### config.mk
export PLATFORM = asap7
export DESIGN_NAME = imm_gen_pipe
export DESIGN_NICKNAME = d
export VERILOG_FILES = /design/src/rtl/imm_gen_pipe.sv
export SDC_FILE = /design/constraint.sdc
export NUM_CORES = 1
export LEC_CHECK = 0
export BUFFER_PORTS_ARGS = -buffer_cell BUFx3_ASAP7_75t_R
export CAP_MARGIN = 10
export CORE_MARGIN = 2
export CORE_UTILIZATION = 50
export CORNER = BC
export CTS_CLUSTER_SIZE = 12
export DETAILED_ROUTE_END_ITERATION = 12
export GPL_TIMING_DRIVEN = 0
export PLACE_DENSITY = 0.78
export SLEW_MARGIN = 20
export SYNTH_ARGS = -nofsm -noshare
export SYNTH_HDL_FRONTEND = slang
export SYNTH_SLANG_ARGS = --single-unit
### constraint.sdc
# times in ps, capacitances in fF
create_clock -name clk -period 185 [get_ports clk]
set_clock_uncertainty 10 [all_clocks]
set_input_delay 18.5 -clock clk [delete_from_list [all_inputs] [get_ports clk]]
set_output_delay 18.5 -clock clk [all_outputs]
set_load 0.5 [all_outputs]
### src/rtl/imm_gen_pipe.sv
// RISC-V immediate generator with a registered output stage and a one-entry skid buffer.
// Accepts one instruction per cycle under backpressure, in order, with a sideband tag per entry.
module imm_gen_pipe #(
    parameter int XLEN  = 64,
    parameter int TAG_W = 32
) (
    input  logic             clk,
    input  logic             rst_n,
    input  logic             flush,
    input  logic             in_valid,
    output logic             in_ready,
    input  logic [31:0]      in_inst,
    input  logic [TAG_W-1:0] in_tag,
    output logic             out_valid,
    input  logic             out_ready,
    output logic [XLEN-1:0]  out_imm,
    output logic [2:0]       out_fmt,
    output logic             out_illegal,
    output logic [TAG_W-1:0] out_tag
);

    typedef enum logic [2:0] {
        FMT_NONE  = 3'd0,
        FMT_I     = 3'd1,
        FMT_S     = 3'd2,
        FMT_B     = 3'd3,
        FMT_U     = 3'd4,
        FMT_J     = 3'd5,
        FMT_ZIMM  = 3'd6,
        FMT_SHAMT = 3'd7
    } fmt_e;

    typedef struct packed {
        logic [XLEN-1:0]  imm;
        fmt_e             fmt;
        logic             illegal;
        logic [TAG_W-1:0] tag;
    } entry_t;

    logic [6:0]  op;
    logic [2:0]  f3;
    logic [63:0] imm_w;
    fmt_e        dec_fmt;
    logic        dec_ill;
    entry_t      new_entry;

    assign op = in_inst[6:0];
    assign f3 = in_inst[14:12];

    // Immediates are built at 64 bits and truncated, so one decoder serves both XLEN values.
    // NOTE: every always_comb output gets a default first so no path can infer a latch.
    always_comb begin
        imm_w   = '0;
        dec_fmt = FMT_NONE;
        dec_ill = 1'b0;
        if (in_inst[1:0] != 2'b11) begin
            dec_ill = 1'b1;
        end else begin
            unique case (op)
                7'b0000011, 7'b1100111: begin
                    dec_fmt = FMT_I;
                    imm_w   = {{52{in_inst[31]}}, in_inst[31:20]};
                end
                7'b0010011: begin
                    if (f3 == 3'b001 || f3 == 3'b101) begin
                        dec_fmt = FMT_SHAMT;
                        if (XLEN == 64) begin
                            imm_w = {58'b0, in_inst[25:20]};
                        end else begin
                            imm_w   = {59'b0, in_inst[24:20]};
                            dec_ill = in_inst[25];
                        end
                    end else begin
                        dec_fmt = FMT_I;
                        imm_w   = {{52{in_inst[31]}}, in_inst[31:20]};
                    end
                end
                7'b0011011: begin
                    if (XLEN != 64) begin
                        dec_ill = 1'b1;
                    end else if (f3 == 3'b001 || f3 == 3'b101) begin
                        dec_fmt = FMT_SHAMT;
                        imm_w   = {59'b0, in_inst[24:20]};
                    end else begin
                        dec_fmt = FMT_I;
                        imm_w   = {{52{in_inst[31]}}, in_inst[31:20]};
                    end
                end
                7'b0100011: begin
                    dec_fmt = FMT_S;
                    imm_w   = {{52{in_inst[31]}}, in_inst[31:25], in_inst[11:7]};
                end
                7'b1100011: begin
                    dec_fmt = FMT_B;
                    imm_w   = {{51{in_inst[31]}}, in_inst[31], in_inst[7], in_inst[30:25],
                               in_inst[11:8], 1'b0};
                end
                7'b0110111, 7'b0010111: begin
                    dec_fmt = FMT_U;
                    imm_w   = {{32{in_inst[31]}}, in_inst[31:12], 12'b0};
                end
                7'b1101111: begin
                    dec_fmt = FMT_J;
                    imm_w   = {{43{in_inst[31]}}, in_inst[31], in_inst[19:12], in_inst[20],
                               in_inst[30:21], 1'b0};
                end
                7'b1110011: begin
                    if (f3[2]) begin
                        dec_fmt = FMT_ZIMM;
                        imm_w   = {59'b0, in_inst[19:15]};
                    end
                end
                7'b0110011, 7'b0111011, 7'b0001111: ;
                default: dec_ill = 1'b1;
            endcase
        end
        new_entry = '{imm: imm_w[XLEN-1:0], fmt: dec_fmt, illegal: dec_ill, tag: in_tag};
    end

    entry_t main_q, skid_q;
    logic   main_valid, skid_valid;
    logic   load_skid;

    // Skid only fills when main is stalled; it empties into main on the next drain.
    assign load_skid = !flush && main_valid && !out_ready && in_valid && !skid_valid;

    always_ff @(posedge clk or negedge rst_n) begin
        if (!rst_n) begin
            main_valid <= 1'b0;
            skid_valid <= 1'b0;
            main_q     <= '0;
        end else if (flush) begin
            main_valid <= 1'b0;
            skid_valid <= 1'b0;
        end else if (!main_valid || out_ready) begin
            if (skid_valid) begin
                main_q     <= skid_q;
                main_valid <= 1'b1;
                skid_valid <= 1'b0;
            end else if (in_valid) begin
                main_q     <= new_entry;
                main_valid <= 1'b1;
            end else begin
                main_valid <= 1'b0;
            end
        end else if (load_skid) begin
            skid_valid <= 1'b1;
        end
    end

    // NOTE: skid payload has no reset; skid_valid alone decides whether it is ever observed.
    always_ff @(posedge clk) begin
        if (load_skid) skid_q <= new_entry;
    end

    assign in_ready    = !skid_valid;
    assign out_valid   = main_valid;
    assign out_imm     = main_q.imm;
    assign out_fmt     = main_q.fmt;
    assign out_illegal = main_q.illegal;
    assign out_tag     = main_q.tag;

endmodule

; ---- After elaboration in Yosys (flattened, before gate mapping)
; Index checks and enable logic that the tools add are counted.
; W data, S select, Z words.
[word_totals]
output_inout_bits = 102
elab_cells = 65
inputBits = 69
register_bits = 202
[op_classes]
n_mux = 20
eq_ne = 16
bitwise_logic = 1
reduce_logical = 18
[op_table]
columns = operator, n
row1 = $pmux W64 S8, 1
row2 = $mux W100, 2
row3 = $mux W64, 3
row4 = $eq A7 B6 Y1 const B, 4
row5 = $eq A7 B7 Y1 const B, 4
row6 = $eq A7 B5 Y1 const B, 3
row7 = $pmux W3 S7, 1
row8 = $reduce_or A13 Y1, 1
row9 = $mux W1, 9
row10 = $mux W3, 3
row11 = $eq A7 B2 Y1 const B, 1
row12 = $eq A7 B4 Y1 const B, 1
row13 = $reduce_or A2 Y1, 3
row14 = $mux W5, 1
row15 = $logic_and A1 B1 Y1, 4
row16 = $logic_not A1 Y1, 4
row17 = $reduce_bool A2 Y1, 2
row18 = $eq A3 B1 Y1 const B, 1
row19 = $eq A3 B3 Y1 const B, 1
row20 = $reduce_and A3 Y1, 1
row21 = $reduce_bool A3 Y1, 1
row22 = $logic_or A1 B1 Y1, 2
row23 = $ne A2 B2 Y1 const B, 1
row24 = $not A1 Y1, 1

; ---- Logic depth before layout (Yosys ltp)
; Gate-level depths: netlist (run 1).
[logic_depth]
word_depth = 8
mapped_depth = 8
ltp_nobuf = 5

; ---- Least setup slack after synthesis (run 1)
; OpenSTA, ideal clock, no wires.
[synth_timing]
path_type = reg-to-reg
start = register skid_valid
end = register main_q (netlist bit out_imm[0])
path_buffers = 3
setup_time_ps = 14.7
arrival_time_ps = 171.5
stages_incl_launch_ff = 9
synth_period_minus_slack_ps = 196.2
required_time_ps = 160.3
slack_ps = -11.2
path_cell_list = DFFASRHQNx1 -> BUFx6f -> INVx3 -> OA211x2 -> BUFx6f -> BUFx3 -> AND3x1 -> AOI21x1 -> OA21x2
[synth_via]
elab_chain_len = 2
word_cells_on_any_way = 3
cone_classes = mux: 1 / reduce/logical: 2
[synth_rtl]
columns = element, line_no
row1 = from (decl), 121  ; logic main_valid, skid_valid;
row2 = from (signal assigned), 130  ; skid_valid <= 1'b0;
row3 = from (signal assigned), 134  ; skid_valid <= 1'b0;
row4 = from (signal assigned), 139  ; skid_valid <= 1'b0;
row5 = $reduce_bool A2 Y1 (no source line), n/a
row6 = $reduce_and A3 Y1 (no source line), n/a
row7 = to (signal assigned), 137  ; main_q <= skid_q;
row8 = to (signal assigned), 141  ; main_q <= new_entry;
row9 = to (decl), 120  ; entry_t main_q, skid_q;
; Parallel ways exist; a longest one is shown, timed or not.
; A chain may end at the register's enable or synchronous reset.

; ---- Worst setup path after layout (run 1)
[layout_timing]
start = register main_valid (netlist: out_valid)
end = register main_q (netlist bit out_imm[2])
[layout_via]
elab_chain_len = 3
[layout_rtl]
columns = element, line_no
row1 = from (decl), 121
row2 = from (signal assigned), 129  ; main_valid <= 1'b0;
row3 = from (signal assigned), 133  ; main_valid <= 1'b0;
row4 = from (signal assigned), 138  ; main_valid <= 1'b1;
row5 = $logic_not A1 Y1, 135  ; end else if (!main_valid || out_ready) begin
row6 = $logic_or A1 B1 Y1, 135
row7 = $reduce_and A3 Y1 (no source line), n/a
; Every way passes these cells.

==> flow_summary.toml, run 1 <==
[run_status]
status = "complete, but fails checks"
failed_checks = "setup timing"

[worst_setup_path]
worstPathCellList = "OR2x2 > OA211x2 > BUFx6f > BUFx12f > AND3x4 > AOI21x1 > OA21x2"
crit_slowest_cell = "DFFASRHQNx1"
crit_path_end_kind = "register"
crit_buf_inv = 2
cp.required_ps = 223
critPathLaunchType = "register"
critPathTopFamily = "compound AO/OA/AOI/OAI gates"
criticalPathCategory = "reg2reg"
arrival_ps = 248
cp_max_fo = 5
cpPeakStageDelay_ps = 46

[detailed_routing]
drtIter0Drc = 198
wl_per_cell_um = 2.30
vias = 9436
ant_nets = 0
drc_errors = 0
via_per_inst = 6.90
drt_wl_total_um = 3150
drtPass1Iterations = 4

[grt]
use_m2 = 0.239
grt_pass1_vias = 8747
grtUsagem3 = 0.240
grt_max_degree = 54
grt_overflow = 0
grt_pass1_wl_um = 4670
top_usage_layer = "M3"
grt_use_m4 = 0.0310
gr-usage-all-layers = 0.110

[min_path]
worst_hold_path_type = "in2async"

[yosys]
ys_types = 40
syn_inst = 737
yosysSeqAreaShare = 0.459
syn_avg_cell_area_um2 = 0.137
synthArstFlopShare = 0.507
synthFlopType = "DFFASRHQNx1"
synth_area_um2 = 101
ys_seq_elements = 138
yosys_warnings = 1

[clocking]
clock_latency_ps = 62
cts_root_buf = "BUFx4"
clockBufferDepth = 2
clock-sinks = 138
htreeDepth = 4
path_clk_slew_ps = 13
cts_tree = "done"
cts_buffers = 17

[layout]
area_growth_pct = 52.8
nets = 1319
final_common_cell = "BUFx2"
drive_gt1_frac = 0.529
antenna_cells = 0
final_area_um2 = 154
mostFrequentLayoutCells = "233 x BUFx2, 178 x BUFx3, 91 x INVx1"

[timing]
tightest_slew_ps = 188
grt_setup_unrepaired = "true"
finalSetupViolations = 168
timing.final.crit_share = 1.14
layout_min_cycle_time_ps = 210
timing.final.hold_violations = 0
fmax_ghz = 4.76
maxSlewViolCount = 0
tns_ps = -2666
setup_slack_ps = -25.1
max_slew_margin = 0.413

[place]
dp_slack_ps = -23.5
port_buffers = 169
place_area_um2 = 122
gp_congestion = 0.570
dp_hpwl_um = 1890

[power_and_ir_drop]
pwr-share-seq = 0.401
power_per_cell_area_mw_per_mm2 = 25300
internal_power_w = 0.00279
switching_share = 0.286
combPwrFrac = 0.297
p_total_w = 0.00391
leakage_nw = 98.4
peakVddDrop_mv = 10.2
power_switching_w = 0.00112
clkPwrFrac = 0.302

[die]
pin_count = 171
start_util = 0.509
die_x_um = 18.2
die_area_um2 = 332
core_um2 = 199
die_height_um = 18.2
rows = 52

[job]
maxCapViolCount = 0
layout make-up:
cell class / instances / area, um^2
Sequential cell: 138 / 46.4
Fill cell: 818 / 44.1
Multi-Input combinational cell: 416 / 44.0
Timing Repair Buffer: 423 / 36.5
Buffer: 84 / 11.5
Inverter: 96 / 4.39
Clock buffer: 21 / 4.18
Tie cell: 70 / 3.06
Tap cell: 104 / 3.03
Clock inverter: 11 / 1.02
Timing Repair inverter: 4 / 0.423
flip-flops by register name (all words and copies together), names as in the netlist:
signal	flops
out_fmt	3
out_illegal	1
out_imm	32
out_tag	32
out_valid	1
skid_q	68
skid_valid	1
worst reg2reg max path: cells and delay by family, from the launching register on:
family | cells | stage delay (ps)
compound gates | 3 | 61
buf+inv | 2 | 36
simple gates | 2 | 42
flops | 1 | 46
power by group through the flow:
stage | combinational (W) | sequential, W | clock, W
final | 0.00116 | 0.00157 | 0.00118
after global placement | 0.000873 | 0.00158 | 0
after floorplan | 0.000542 | 0.00156 | 0
after global routing | 0.00121 | 0.00158 | 0.00121
after detailed placement | 0.000882 | 0.00158 | 0
after CTS | 0.00110 | 0.00156 | 0.00117
layer usage:
metal | part of all wire | vias up | wire length (um)
M7 | 0 | - | 0
M6 | 0 | 0 | 0
M5 | 0.031 | 0 | 97
M4 | 0.12 | 116 | 380
M3 | 0.52 | 776 | 1640
M2 | 0.33 | 5110 | 1040
M1 | - | 3434 | -
final timing paths:
path / start / end / slack (ps) / cells past startpoint
setup / recovery: out_valid / out_imm[2] / -25 / 7
hold / removal: rst_n / out_fmt[2] / 0.7 / 5
setup reg to reg: out_valid / out_imm[2] / -25 / 7
hold reg to reg: skid_q[41] / skid_q[41] / 25 / 1
max in group asynchronous: rst_n / out_imm[11] / 95 / 5
min in group clk: in_inst[26] / skid_q[62] / 2 / 6
cells in the mapped netlist (all sizes together) (10+ instances only):
| library cell | count | area (um^2) |
|---|---|---|
| OA211 | 49 | 5.72 |
| DFFHQN | 68 | 19.8 |
| NAND2 | 52 | 4.61 |
| AO21 | 71 | 6.21 |
| OA21 | 26 | 2.65 |
| OA22 | 10 | 1.46 |
| OR3 | 14 | 1.25 |
| AOI21 | 65 | 7.58 |
| BUF | 86 | 6.94 |
| NOR2 | 34 | 2.97 |
| AND3 | 33 | 2.90 |
| DFFASRHQN | 70 | 26.5 |
| INV | 96 | 4.26 |
| AOI22 | 12 | 1.75 |
per-stage QoR:
| stage | instances | hold WS, ps | utilization |
|---|---|---|---|
| floorplan | 806 | -8.40 | - |
| global placement | 1079 | 18.7 | 0.616 |
| detailed placement | 1079 | 19.4 | 0.616 |
| CTS | 1351 | 0.429 | 0.755 |
| global route | 1367 | 0.761 | 0.778 |
| finish | 1367 | 0.675 | 0.778 |
cell families (layout without fill, tap and decap cells):
group	Yosys count	count (layout)	share of synthesized area
AOI/OAI and AO/OA	253	253	0.281
other	1	70	0.000433
and+or+nand+nor	163	163	0.149
DFF	138	138	0.459
buffers and inverters	182	639	0.111
repair_timing:
| item | in CTS | in global routing |
|---|---|---|
| setup buffers | 12 | 7 |
| resized for setup | 142 | 64 |
| endpoints found under the hold margin | 206 | 2 |
| hold buffers | 218 | 2 |
| pin swaps | 13 | 8 |
| cloned | 11 | 8 |
| endpoints found under the setup margin | 154 | 170 |
Power figures use the tool's default switching activity.
==> run 2: changes to the inputs <==
- SETUP_SLACK_MARGIN: default -> 2.0
==> run 2 against run 1 <==
  * Clock power about the same
  * Via count down 1.0%
  * Core utilization up 0.51 points
  * Critical path type unchanged
  * Largest power group unchanged
  * The flow still finishes with violations (setup timing)
  * Largest cell class unchanged
  * Highest routed layer unchanged
  * Hold slack better by 1.3 ps
  * Sequential power about the same
==> flow_summary.toml, run 2 (synthesis gave the netlist of run 1 again) <==
[run_status]
status = "complete, but fails checks"
failed_checks = "setup timing"

[timing]
grt_setup_unrepaired = "true"
layout_min_cycle_time_ps = 207
timing.final.hold_violations = 0
finalSetupViolations = 168
setup_slack_ps = -22.0
whs_ps = 2.00
tightest_slew_ps = 206
max_slew_margin = 0.355
timing.final.crit_share = 1.12
fmax_ghz = 4.83
maxSlewViolCount = 0
tns_ps = -2334

[clocking]
clockBufferDepth = 2
cts_tree = "done"
htreeDepth = 4
clock-sinks = 138
cts_root_buf = "BUFx4"
clock_latency_ps = 63
path_clk_slew_ps = 13
cts_buffers = 17

[layout]
final_cells = 1370
nets = 1322
area_growth_pct = 53.8
regMostFlops = "skid_q"
antenna_cells = 0
ff_latch_area_um2 = 46.4
multi_input_area_um2 = 44.0
largest_reg_flops = 68
drive_gt1_frac = 0.531
final_common_cell = "BUFx2"
mostFrequentLayoutCells = "236 x BUFx2, 164 x BUFx3, 92 x BUFx6f"
fillerInstances = 800

[job]
maxCapViolCount = 0

[detailed_routing]
via_per_inst = 6.82
ant_nets = 0
drc_errors = 0
drtIter0Drc = 164
drtPass1Iterations = 4
vias = 9337
drt_wl_total_um = 3190
wl_per_cell_um = 2.33

[grt]
grt_overflow = 0
gr-usage-all-layers = 0.113
grt_pass1_wl_um = 4730
grtUsagem3 = 0.243
top_usage_layer = "M3"
grt_use_m4 = 0.0363
grt_pass1_vias = 8589
use_m2 = 0.240
grt_max_degree = 60

[place]
port_buffers = 169
dp_slack_ps = -22.7
dp_hpwl_um = 1880
dp.cells = 1079
gp_congestion = 0.564

[die]
die_area_um2 = 332
die_height_um = 18.2
rows = 52
pin_count = 171
start_util = 0.509
core_um2 = 199
die_x_um = 18.2

[worst_setup_path]
arrival_ps = 245
cp_max_fo = 6
rr_worst_depth = 7
regToRegStartpoint = "out_valid"
crit_path_end_kind = "register"
critPathLaunchType = "register"
cp.required_ps = 223
criticalPathCategory = "reg2reg"
r2r_end = "out_imm[22]"
startpoint = "out_valid"
crit_end = "out_imm[22]"
r2r_setup_slack_ps = -22

[power_and_ir_drop]
leakage_nw = 98.5
power_per_cell_area_mw_per_mm2 = 25300
peakVddDrop_mv = 8.25
p_total_w = 0.00394

[min_path]
worst_hold_path_type = "in2reg"
## run 2: cell types whose count changed in the layout (fill, tap and decap cells not counted), sizes merged
| cell | change |
|---|---|
| INV | -3 |
| BUF | +6 |
## run 2: area by class of cell
type | instances | area share
Clock inverter | 8 | 0.00431
Tap cell | 104 | 0.0195
Timing Repair inverter | 4 | 0.00338
Multi-Input combinational cell | 416 | 0.283
Buffer | 84 | 0.0748
Inverter | 96 | 0.0282
Sequential cell | 138 | 0.298
Tie cell | 70 | 0.0197
Timing Repair Buffer | 426 | 0.240
Clock buffer | 24 | 0.0289
## run 2: how the worst min path moves through the flow
stage | start | depth (start not counted) | slack, ps | endpoint
4_1_cts | flush | 6 | 0.3 | out_valid
2_1_floorplan | rst_n | 0 | -8 | out_fmt[0]
5_1_grt | in_inst[13] | 5 | 0.2 | skid_q[49]
3_5_place_dp | flush | 2 | 19 | out_valid
6_report | in_inst[4] | 4 | 2 | out_imm[21]
3_3_place_gp | flush | 2 | 19 | out_valid
## run 2: metal layers
layer / wire length [um] / share of wire
M7: 0 / 0
M6: 0 / 0
M5: 110 / 0.034
M4: 405 / 0.13
M3: 1650 / 0.52
M2: 1030 / 0.32
## run 2: per-stage QoR
stage | cell area (um^2) | util
floorplan | 105 | -
global placement | 123 | 0.617
detailed placement | 123 | 0.617
CTS | 154 | 0.775
global route | 156 | 0.783
finish | 156 | 0.783
## run 2: timing repair
action / 4_1_cts / 5_1_grt
hold endpoints to repair: 206 / 4
cloned: 18 / 2
setup buffers: 16 / 6
gates resized for setup: 189 / 25
setup endpoints to repair: 162 / 170
hold buffers: 218 / 4
pin swaps: 16 / 26
## run 2: worst max-delay path: stages, from the launching register on
cell and delay [ps]:
DFFASRHQNx1 44, OR2x2 22, OA211x2 34, BUFx6f 20, BUFx6f 16, AND3x1 14
AOI21x1 10, OA21x2 17
## run 2: where the power goes
group          internal, W  leakage (nW)  switching (W)
combinational     0.000751          75.1       0.000449
clock             0.000688          4.69       0.000484
sequential         0.00139          18.7       0.000173
total              0.00283          98.5        0.00111
==> run 3: changes to the inputs <==
- CORE_UTILIZATION: 50 -> 55
- PLACE_DENSITY: 0.78 -> 0.81
- clock period: 185 -> 240 ps (I/O delays scaled with it)
==> run 3 against run 2 <==
  * The run now ends clean
  * First-iteration DRC count rose by 13%
  * Hold slack got worse by 0.99 ps
  * Clock power fell by 25%
  * Sequential power fell by 24%
  * Largest cell class is now flip-flops and latches
==> flow_summary.toml, run 3 (synthesis gave the netlist of run 1 again) <==
[layout]
mostFrequentLayoutCells = "271 x BUFx2, 183 x BUFx3, 92 x INVx1"
final_cells = 1303
utilization = 0.791
final_area_um2 = 141
regMostFlops = "skid_q"
nets = 1261
largest_reg_flops = 68
final_common_cell = "BUFx2"
drive_gt1_frac = 0.499
antenna_cells = 0
area_growth_pct = 39.8

[die]
start_util = 0.566
rows = 49
die_area_um2 = 308
die_x_um = 17.6
pin_count = 171
core_um2 = 179
die_height_um = 17.6

[clocking]
htreeDepth = 4
cts_buffers = 17
clock_latency_ps = 61
clockBufferDepth = 2
cts_tree = "done"
path_clk_slew_ps = 11
cts_root_buf = "BUFx4"
clock-sinks = 138
cts_setup_buffers = 0

[timing]
maxSlewViolCount = 0
tns_ps = 0
tightest_slew_ps = 135
grt_setup_unrepaired = "false"
max_slew_margin = 0.579
timing.final.hold_violations = 0
fmax_ghz = 4.37
finalSetupViolations = 0
layout_min_cycle_time_ps = 229
whs_ps = 1.00
timing.final.crit_share = 0.955

[worst_setup_path]
r2r_end = "out_imm[1]"
crit_path_end_kind = "register"
cp_max_fo = 10
r2r_setup_slack_ps = 11
arrival_ps = 266
criticalPathCategory = "reg2reg"
rr_worst_depth = 9
cp.required_ps = 277
critPathLaunchType = "register"
regToRegStartpoint = "skid_valid"

[run_status]
status = "finished clean"

[power_and_ir_drop]
peakVddDrop_mv = 7.60
switching_share = 0.264
power_switching_w = 0.000763
internal_power_w = 0.00213
power_per_cell_area_mw_per_mm2 = 20500
clkPwrFrac = 0.304
leakage_nw = 81.1
combPwrFrac = 0.281
pwr-share-seq = 0.415

[grt]
grt_pass1_wl_um = 4180
grt_pass1_vias = 8109
grt_max_degree = 47
grt_overflow = 0
gr-usage-all-layers = 0.105

[place]
place_area_um2 = 122
dp_hpwl_um = 1870
port_buffers = 169
dp.cells = 1073
gp_congestion = 0.562

[detailed_routing]
drtPass1Iterations = 4
wl_per_cell_um = 2.06
vias = 8728
ant_nets = 0
drc_errors = 0
drtIter0Drc = 186
via_per_inst = 6.70
drt_wl_total_um = 2680

[job]
maxCapViolCount = 0

[min_path]
worst_hold_path_type = "in2async"
[run 3: final cells by class]
| type | count | area (um^2) |
|---|---|---|
| sequential | 138 | 46.4 |
| multi-input combinational | 416 | 43.5 |
| fill | 798 | 37.3 |
| timing repair buffer | 367 | 29.2 |
| buffer | 86 | 6.95 |
| clock buffer | 31 | 5.00 |
| inverter | 96 | 4.27 |
| tie | 70 | 3.06 |
| tap | 98 | 2.86 |
| clock inverter | 1 | 0.0875 |
[run 3: power groups by stage]
stage | Combinational (W) | Sequential, W | Clock [W]
after floorplan | 0.000415 | 0.00120 | 0
after global placement | 0.000669 | 0.00122 | 0
after detailed placement | 0.000676 | 0.00122 | 0
after CTS | 0.000807 | 0.00120 | 0.000883
after global routing | 0.000849 | 0.00121 | 0.000911
final | 0.000811 | 0.00120 | 0.000879
[run 3: worst max-delay path, cell delays in order, from the launching register on]
cell	delay, ps
DFFASRHQNx1	45
BUFx6f	18
INVx3	11
OA211x2	29
BUFx6f	18
BUFx3	22
AND3x1	18
AOI21x1	9
OA21x2	17
BUFx2	13
[run 3: how the worst max path moves through the flow]
| stage | from | endpoint | cells after the start |
|---|---|---|---|
| after floorplan | skid_valid | out_imm[0] | 8 |
| after global placement | skid_valid | out_illegal | 7 |
| after detailed placement | skid_valid | out_illegal | 7 |
| after CTS | skid_valid | out_imm[3] | 8 |
| after global routing | skid_valid | out_imm[1] | 9 |
| final | skid_valid | out_imm[1] | 9 |
[run 3: layer usage]
| layer | routed length [um] | GRT usage | up-vias |
|---|---|---|---|
| M5 | 89 | 0.0264 | 0 |
| M1 | - | - | 3318 |
| M4 | 330 | 0.0350 | 118 |
| M3 | 1350 | 0.218 | 676 |
| M2 | 906 | 0.233 | 4616 |
| M7 | 0 | 0 | - |
| M6 | 0 | 0 | 0 |
[run 3: metrics by stage]
| step | total power, W | worst slack [ps] |
|---|---|---|
| 2_1_floorplan | 0.00162 | 43.8 |
| 3_3_place_gp | 0.00188 | 26.5 |
| 3_5_place_dp | 0.00189 | 25.4 |
| 4_1_cts | 0.00289 | 13.7 |
| 5_1_grt | 0.00297 | 4.33 |
| 6_report | 0.00289 | 10.9 |
[run 3: what timing repair did]
action / CTS / global route
gates resized for setup: 1 / 1
hold buffers: 198 / 0
endpoints found under the hold margin: 204 / 0
setup endpoints to repair: 32 / 1
